<file path="config.mk">
export PLATFORM = ihp-sg13g2
export DESIGN_NAME = tim_cnt_ctrl_flat
export DESIGN_NICKNAME = d
export VERILOG_FILES = /design/src/rtl/tim_cnt_ctrl_if.sv /design/src/rtl/tim_cnt_ctrl.sv /design/src/flat_wrapper.sv
export SDC_FILE = /design/constraint.sdc
export NUM_CORES = 1
export LEC_CHECK = 0
export BUFFER_PORTS_ARGS = -buffer_cell sg13g2_buf_4
export CORE_MARGIN = 20
export CORE_UTILIZATION = 55
export CTS_CLUSTER_DIAMETER = 30
export DETAILED_ROUTE_END_ITERATION = 10
export PLACE_DENSITY_LB_ADDON = 0.15
export SYNTH_ARGS = -nofsm -noshare
export SYNTH_HDL_FRONTEND = slang
export SYNTH_SLANG_ARGS = --single-unit
</file>
<file path="constraint.sdc">
create_clock -name sys_clk -period 2.3 [get_ports sys_clk]
set_input_delay 0.46 -clock sys_clk [delete_from_list [all_inputs] [get_ports sys_clk]]
set_output_delay 0.46 -clock sys_clk [all_outputs]
set_load 0.01 [all_outputs]
</file>
<file path="src/rtl/tim_cnt_ctrl_if.sv">
// Control/status bundle between the timer register block and the counter controller.
// The register block drives commands as master; the counter controller is the slave.
interface tim_cnt_ctrl_if;
    logic        timer_en;
    logic        div_en;
    logic [3:0]  div_val;
    logic        halt_req;
    logic        dbg_mode;
    logic        counter_clear;
    logic [1:0]  counter_write_sel;
    logic [31:0] counter_write_data;
    logic [63:0] cnt_val;
    logic        cnt_step;
    logic        halt_ack_status;

    modport master (
        output timer_en, div_en, div_val, halt_req, dbg_mode,
               counter_clear, counter_write_sel, counter_write_data,
        input  cnt_val, cnt_step, halt_ack_status
    );

    modport slave (
        input  timer_en, div_en, div_val, halt_req, dbg_mode,
               counter_clear, counter_write_sel, counter_write_data,
        output cnt_val, cnt_step, halt_ack_status
    );
endinterface

</file>
<file path="src/rtl/tim_cnt_ctrl.sv">
// Timer counter controller: prescaler, debug-halt handshake FSM and 64-bit counter
// with clear > word write > increment priority.
module tim_cnt_ctrl #(
    parameter int unsigned DIV_MAX     = 8,
    parameter logic [63:0] CNT_RST_VAL = 64'h0
) (
    input  logic          sys_clk,
    input  logic          sys_rst,
    tim_cnt_ctrl_if.slave bus
);

    localparam logic [3:0] LP_DIV_MAX = 4'(DIV_MAX);

    typedef enum logic [1:0] {
        ST_IDLE,
        ST_RUN,
        ST_HALTED
    } state_t;

    state_t      r_state;
    logic        r_halt_ack;
    logic [7:0]  r_div_cnt;
    logic        r_div_en_q;
    logic [3:0]  r_div_val_q;
    logic [63:0] r_cnt;

    logic        w_halt_cond;
    logic        w_run_entry;
    logic        w_cfg_chg;
    logic [3:0]  w_eff;
    logic [7:0]  w_div_term_val;
    logic        w_div_term;
    logic        w_step;

    assign w_halt_cond = bus.halt_req && bus.dbg_mode;
    assign w_run_entry = (r_state == ST_IDLE) && bus.timer_en && !w_halt_cond;
    assign w_cfg_chg   = (bus.div_en != r_div_en_q) || (bus.div_val != r_div_val_q);

    // Shifting past the 8-bit width yields 0, so eff=8 gives a terminal count of 8'hFF.
    assign w_eff          = (bus.div_val > LP_DIV_MAX) ? LP_DIV_MAX : bus.div_val;
    assign w_div_term_val = ~(8'hFF << w_eff);
    assign w_div_term     = !bus.div_en || (r_div_cnt == w_div_term_val);
    assign w_step         = (r_state == ST_RUN) && w_div_term;

    // NOTE: sequential state uses non-blocking assignments so every register
    // samples the pre-edge values of the others, independent of block order.
    always_ff @(posedge sys_clk or posedge sys_rst) begin
        if (sys_rst) begin
            r_state    <= ST_IDLE;
            r_halt_ack <= 1'b0;
        end else begin
            case (r_state)
                ST_IDLE: begin
                    if (w_halt_cond) begin
                        r_state    <= ST_HALTED;
                        r_halt_ack <= 1'b1;
                    end else if (bus.timer_en) begin
                        r_state <= ST_RUN;
                    end
                end
                ST_RUN: begin
                    if (w_halt_cond) begin
                        r_state    <= ST_HALTED;
                        r_halt_ack <= 1'b1;
                    end else if (!bus.timer_en) begin
                        r_state <= ST_IDLE;
                    end
                end
                ST_HALTED: begin
                    if (!w_halt_cond) begin
                        r_state    <= bus.timer_en ? ST_RUN : ST_IDLE;
                        r_halt_ack <= 1'b0;
                    end
                end
                default: begin
                    r_state    <= ST_IDLE;
                    r_halt_ack <= 1'b0;
                end
            endcase
        end
    end

    // Prescaler phase is held outside RUN so a halt does not disturb it.
    always_ff @(posedge sys_clk or posedge sys_rst) begin
        if (sys_rst) begin
            r_div_cnt   <= 8'd0;
            r_div_en_q  <= 1'b0;
            r_div_val_q <= 4'd0;
        end else begin
            r_div_en_q  <= bus.div_en;
            r_div_val_q <= bus.div_val;
            if (bus.counter_clear || w_cfg_chg || w_run_entry) begin
                r_div_cnt <= 8'd0;
            end else if (r_state == ST_RUN) begin
                r_div_cnt <= w_div_term ? 8'd0 : r_div_cnt + 8'd1;
            end
        end
    end

    // A write wins over a same-cycle step; the step is dropped, not deferred.
    always_ff @(posedge sys_clk or posedge sys_rst) begin
        if (sys_rst) begin
            r_cnt <= CNT_RST_VAL;
        end else if (bus.counter_clear) begin
            r_cnt <= CNT_RST_VAL;
        end else if (|bus.counter_write_sel) begin
            if (bus.counter_write_sel[0]) r_cnt[31:0]  <= bus.counter_write_data;
            if (bus.counter_write_sel[1]) r_cnt[63:32] <= bus.counter_write_data;
        end else if (w_step) begin
            r_cnt <= r_cnt + 64'd1;
        end
    end

    assign bus.cnt_val         = r_cnt;
    assign bus.cnt_step        = w_step;
    assign bus.halt_ack_status = r_halt_ack;

endmodule

</file>
<file path="src/flat_wrapper.sv">
// flat-port wrapper written by rule: the top's interface ports become plain ports
module tim_cnt_ctrl_flat 
#(
    parameter int unsigned DIV_MAX     = 8,
    parameter logic [63:0] CNT_RST_VAL = 64'h0
)
  (sys_clk, sys_rst, bus_timer_en, bus_div_en, bus_div_val, bus_halt_req, bus_dbg_mode, bus_counter_clear, bus_counter_write_sel, bus_counter_write_data, bus_cnt_val, bus_cnt_step, bus_halt_ack_status);
  tim_cnt_ctrl_if bus_i ();
  input  logic sys_clk;
  input  logic sys_rst;
  input wire logic [$bits(bus_i.timer_en)-1:0] bus_timer_en;
  input wire logic [$bits(bus_i.div_en)-1:0] bus_div_en;
  input wire logic [$bits(bus_i.div_val)-1:0] bus_div_val;
  input wire logic [$bits(bus_i.halt_req)-1:0] bus_halt_req;
  input wire logic [$bits(bus_i.dbg_mode)-1:0] bus_dbg_mode;
  input wire logic [$bits(bus_i.counter_clear)-1:0] bus_counter_clear;
  input wire logic [$bits(bus_i.counter_write_sel)-1:0] bus_counter_write_sel;
  input wire logic [$bits(bus_i.counter_write_data)-1:0] bus_counter_write_data;
  output wire logic [$bits(bus_i.cnt_val)-1:0] bus_cnt_val;
  output wire logic [$bits(bus_i.cnt_step)-1:0] bus_cnt_step;
  output wire logic [$bits(bus_i.halt_ack_status)-1:0] bus_halt_ack_status;
  assign bus_i.timer_en = bus_timer_en;
  assign bus_i.div_en = bus_div_en;
  assign bus_i.div_val = bus_div_val;
  assign bus_i.halt_req = bus_halt_req;
  assign bus_i.dbg_mode = bus_dbg_mode;
  assign bus_i.counter_clear = bus_counter_clear;
  assign bus_i.counter_write_sel = bus_counter_write_sel;
  assign bus_i.counter_write_data = bus_counter_write_data;
  assign bus_cnt_val = bus_i.cnt_val;
  assign bus_cnt_step = bus_i.cnt_step;
  assign bus_halt_ack_status = bus_i.halt_ack_status;
  tim_cnt_ctrl #(.DIV_MAX(DIV_MAX), .CNT_RST_VAL(CNT_RST_VAL)) u_core (.sys_clk(sys_clk), .sys_rst(sys_rst), .bus(bus_i));
endmodule
</file>
Yosys cells after proc, flatten, opt, wreduce, memory -nomap -nowiden

Cells that the tools add are included.

Magnitude comparators: 1
Bitwise operators: 1
Equality and inequality tests: 11
Shift operators: 1
Mux-type cells: 19
$add $sub $neg: 2
Reduce and logical (&&, ||, !) cells: 19

Operator list:

| cell                  | number |
|---|---|
| $mux 64               | 3 |
| $add 64x1->64 const B | 1 |
| $mux 32               | 2 |
| $mux 8                | 3 |
| $mux 2                | 5 |
| $add 8x1->8 const B   | 1 |
| $eq 8x8->1            | 1 |
| $not 8->8             | 1 |
| $shl 8x4->8 const A   | 1 |
| $ne 3x2->1 const B    | 2 |
| $ne 3x3->1 const B    | 2 |
| $pmux 2 s3            | 1 |
| $reduce_and 2->1      | 3 |
| $gt 4x4->1 const B    | 1 |
| $logic_and 1x1->1     | 4 |
| $logic_or 1x1->1      | 4 |
| $mux 4                | 1 |
| $ne 4x4->1            | 1 |
| $reduce_or 2->1       | 2 |
| $mux 1                | 3 |
| $reduce_and 3->1      | 1 |
| $reduce_bool 3->1     | 1 |
| $eq 2x1->1 const B    | 1 |
| $eq 2x2->1 const B    | 1 |
| other kinds (7)       | 8 |

Register bits: 80
Output and inout port bits: 66
Input port bits: 45

Depth between registers and ports, before layout

Depth after elaboration: 10
Gate-level depth with buffers: 11

Worst setup path before layout

No wires, ideal clock.

Path kind: input to output
From: input bus_div_val[1]
To: output bus_cnt_step
Setup slack: 0.533 ns
Buffers on the path: 3
Data required time: 1.840 ns
Arrival time: 1.307 ns
Cell stages on the path: 9
Cell sequence: buf_4 -> and4_1 -> a221oi_1 -> o21ai_1 -> o21ai_1 -> buf_4 -> and2_1 -> buf_1 -> nor2_1

Longest elaborated chain between the ends: 7

RTL lines:

| item                  | line               | source |
|---|---|---|
| start, declared       | flat_wrapper.sv:13 | `input wire logic [$bits(bus_i.div_val)-1:0] bus_div_val;` |
| $gt 4x4->1            | tim_cnt_ctrl.sv:40 | `assign w_eff = (bus.div_val > LP_DIV_MAX) ? LP_DIV_MAX : bus.div_val;` |
| $mux 4 (*)            | tim_cnt_ctrl.sv:40 |  |
| $shl 8x4->8 (*)       | tim_cnt_ctrl.sv:41 | `assign w_div_term_val = ~(8'hFF << w_eff);` |
| $not 8->8 (*)         | tim_cnt_ctrl.sv:41 |  |
| $eq 8x8->1 (*)        | tim_cnt_ctrl.sv:42 | `assign w_div_term = !bus.div_en \|\| (r_div_cnt == w_div_term_val);` |
| $logic_or 1x1->1 (*)  | tim_cnt_ctrl.sv:42 |  |
| $logic_and 1x1->1 (*) | tim_cnt_ctrl.sv:43 | `assign w_step = (r_state == ST_RUN) && w_div_term;` |
| end, declared         | flat_wrapper.sv:20 | `output wire logic [$bits(bus_i.cnt_step)-1:0] bus_cnt_step;` |

Mark *: on every way between the ends. The rest lies on a longest branch, timed or not.

Final worst setup path

From: register u_core.r_div_cnt[1]
To: output bus_cnt_step

Longest elaborated chain between the ends: 3

RTL lines:

| item                   | line               | source |
|---|---|---|
| start, declared        | tim_cnt_ctrl.sv:22 | `logic [7:0] r_div_cnt;` |
| start signal, assigned | tim_cnt_ctrl.sv:95 | `r_div_cnt <= w_div_term ? 8'd0 : r_div_cnt + 8'd1;` |
| $eq 8x8->1             | tim_cnt_ctrl.sv:42 |  |
| $logic_or 1x1->1       | tim_cnt_ctrl.sv:42 |  |
| $logic_and 1x1->1      | tim_cnt_ctrl.sv:43 |  |

No other way between the ends.

==> reports/results.ini <==
[outcome]
status = finished with violations
violations = fanout limit

[clock_tree]
cts_tree = built
clockBufferDepth = 2
cts.sink_count = 80
cts_inserted_buffers = 17
htreeDepth = 4
cts_resized = 0
clk_pin_slew_ps = 40
cts_hold_buf = 0
clock_latency_ps = 340
cts_root_buf = buf_4
cts_setup_buffers = 0

[grt]
grt-ovfl-total = 0
grt_util_metal2_pct = 29.8
grt_pass1_wl_um = 39600
use_metal3_pct = 16.6
antenna_found_initial = 0
top_usage_layer = Metal2
grt_max_degree = 17
metal4_usage_pct = 0.472
grt_pass1_vias = 5596
track_usage_pct = 11.3

[finish]
final_cell_mix = o21ai_1, buf_4, dfrbpq_1
nNetsFinal = 907
final_common_cell = o21ai_1
areaGrowthSynthToFinish_pct = 18.5
utilization_pct = 68.5
drive_above_1_share_pct = 16.9
antennaDiodeCount = 0
fin_area_mm2 = 0.0118

[timing]
period_needed_ps = 2090
fmax_ghz = 0.479
rsz0062_at_grt = false
hold_viol = 0
hold_slack_ps = 225
fin_tns_setup_ps = 0
max_slew_margin_pct = 84.5
slew_viol_final = 0
fin_ws_ps = 214
finClkSkew_ps = 5.80
drv_fanout = 1
setup_viol = 0
tightest_slew_ps = 389
period_share_pct = 90.7

[critical_path]
required_ps = 1840
r2r_slack_ps = 360
crit_end = bus_cnt_step
cp_slowest_stage_delay_ps = 240
cpMostUsedCell = o21ai_1
cp_top_family = simple AND/OR/NAND/NOR gates
cp_data_arrival_time_ps = 1630
worstReg2RegEnd = u_core.bus.cnt_val[40]$_DFFE_PP0P_
path_cells = buf_1, and4_2, o21ai_1, a21oi_1, o21ai_1, and2_1, nor2_1, buf_4
crit_start = u_core.r_div_cnt[1]$_DFFE_PP0P_
crit_path_start_kind = flip-flop
end_kind = primary output
critical_path_class = reg2out
crit_cells = 8
slowest_stage = and4_2
r2r_cells = 9
r2r-start = u_core.bus.cnt_val[12]$_DFFE_PP0P_
worst-path-buf-inv = 2
crit_fanout = 8

[yosys]
synth_nets = 768
postSynthAreaPerCell_um2 = 13.8
yosysSeqAreaShare_pct = 39.4
syn-cell-area_mm2 = 0.00995
syn-instance-count = 723
synth_cell_types = 34
synth_warnings = 1
synth_seq_cells = 80

[routing]
drt_iter0_markers = 455
vias_per_cell = 7.04
drc_errors = 0
vias = 6051
wl_per_cell_um = 29.9
routed_wl_um = 25700
ant_nets = 0
firstDrtPassIters = 6

[hold_path]
min_path_type = in2reg

[power]
vdd_drop_max_v = 0.00638
p_leak_nw = 409
p_per_area_mw_per_mm2 = 308

[place]
gp_congestion = 0.545
placed_area_mm2 = 0.0114
dpl_worst_slack_ps = 306
hpwl_um = 20800
io_buffers = 110

[floorplanning]
rows = 34
coreArea_mm2 = 0.0172
die_area_mm2 = 0.0305
die_h_um = 175
initial_core_util_pct = 57.8
die_w_um = 175
ios = 111
num_tap_cells = 0

[run]
drv_cap = 0

-- synthesized netlist by cell type (all sizes together) --
cell	n	area, µm²
nand4	15	163
a21o	8	102
nand2b	7	63.5
xnor2	6	87.1
or3	2	25.4
or4	5	72.6
and2	34	308
inv	30	163
a221oi	8	116
a21oi	49	455
nor3	47	470
dfrbpq	80	3920
and4	6	88.9
nor2	61	446
xor2	1	14.5
nand2	77	559
mux2	1	18.1
nor2b	12	109
nor4	16	218
and3	10	127
buf	60	666
nand3	16	145
or2	18	163
nand3b	2	25.4
o21ai	125	1130
a22oi	27	293
-- final cells by class --
| type | instances | area, µm² |
|---|---|---|
| fillers | 870 | 5420 |
| multi-input cells | 553 | 5210 |
| flip-flops and latches | 80 | 3920 |
| repair buffers | 180 | 2110 |
| clock buffers | 17 | 392 |
| inverters | 30 | 163 |
-- power breakdown --
part | switching, mW | internal, mW | total [mW]
sequential | 0.131 | 2.06 | 2.19
combinational | 0.281 | 0.265 | 0.547
clock | 0.371 | 0.525 | 0.896
total | 0.783 | 2.85 | 3.63
-- sequential cells by signal, indices dropped and copies added, names as in the netlist --
name                        flops
u_core.bus.cnt_val             64
u_core.bus.halt_ack_status      1
u_core.r_div_cnt                8
u_core.r_div_en_q               1
u_core.r_div_val_q              4
u_core.r_state                  2
-- routing by layer --
| metal | share of wire [%] | wire [µm] |
|---|---|---|
| Metal2 | 50 | 12900 |
| Metal3 | 43 | 10900 |
| Metal5 | 0.058 | 15 |
| Metal4 | 7.3 | 1880 |
-- logic make-up after synthesis --
family,after synthesis,synth area share [%]
DFF,80,39.4
buffers and inverters,90,8.33
xor gates and xnor gates,7,1.02
muxes,1,0.182
and+or+nand+nor,328,30.0
AOI/OAI and AO/OA,217,21.1
-- worst min path at each step --
stage | from | to | depth (start not counted)
finish | bus_div_en | u_core.r_div_en_q$_DFF_PP0_ | 1
global route | bus_div_en | u_core.r_div_en_q$_DFF_PP0_ | 1
CTS | bus_div_en | u_core.r_div_en_q$_DFF_PP0_ | 1
detailed placement | u_core.bus.halt_ack_status$_DFFE_PP0P_ | u_core.bus.halt_ack_status$_DFFE_PP0P_ | 2
global placement | u_core.bus.halt_ack_status$_DFFE_PP0P_ | u_core.bus.halt_ack_status$_DFFE_PP0P_ | 2
floorplan | u_core.r_state[0]$_DFFE_PP0P_ | u_core.r_state[0]$_DFFE_PP0P_ | 1
-- metrics by stage --
| step | power [mW] | instances |
|---|---|---|
| finish | 3.63 | 860 |
| global route | 3.75 | 860 |
| CTS | 3.64 | 860 |
| detailed placement | 2.75 | 843 |
| global placement | 2.73 | 843 |
| floorplan | 2.43 | 723 |
Note: power is estimated with default switching activity, not from simulation.
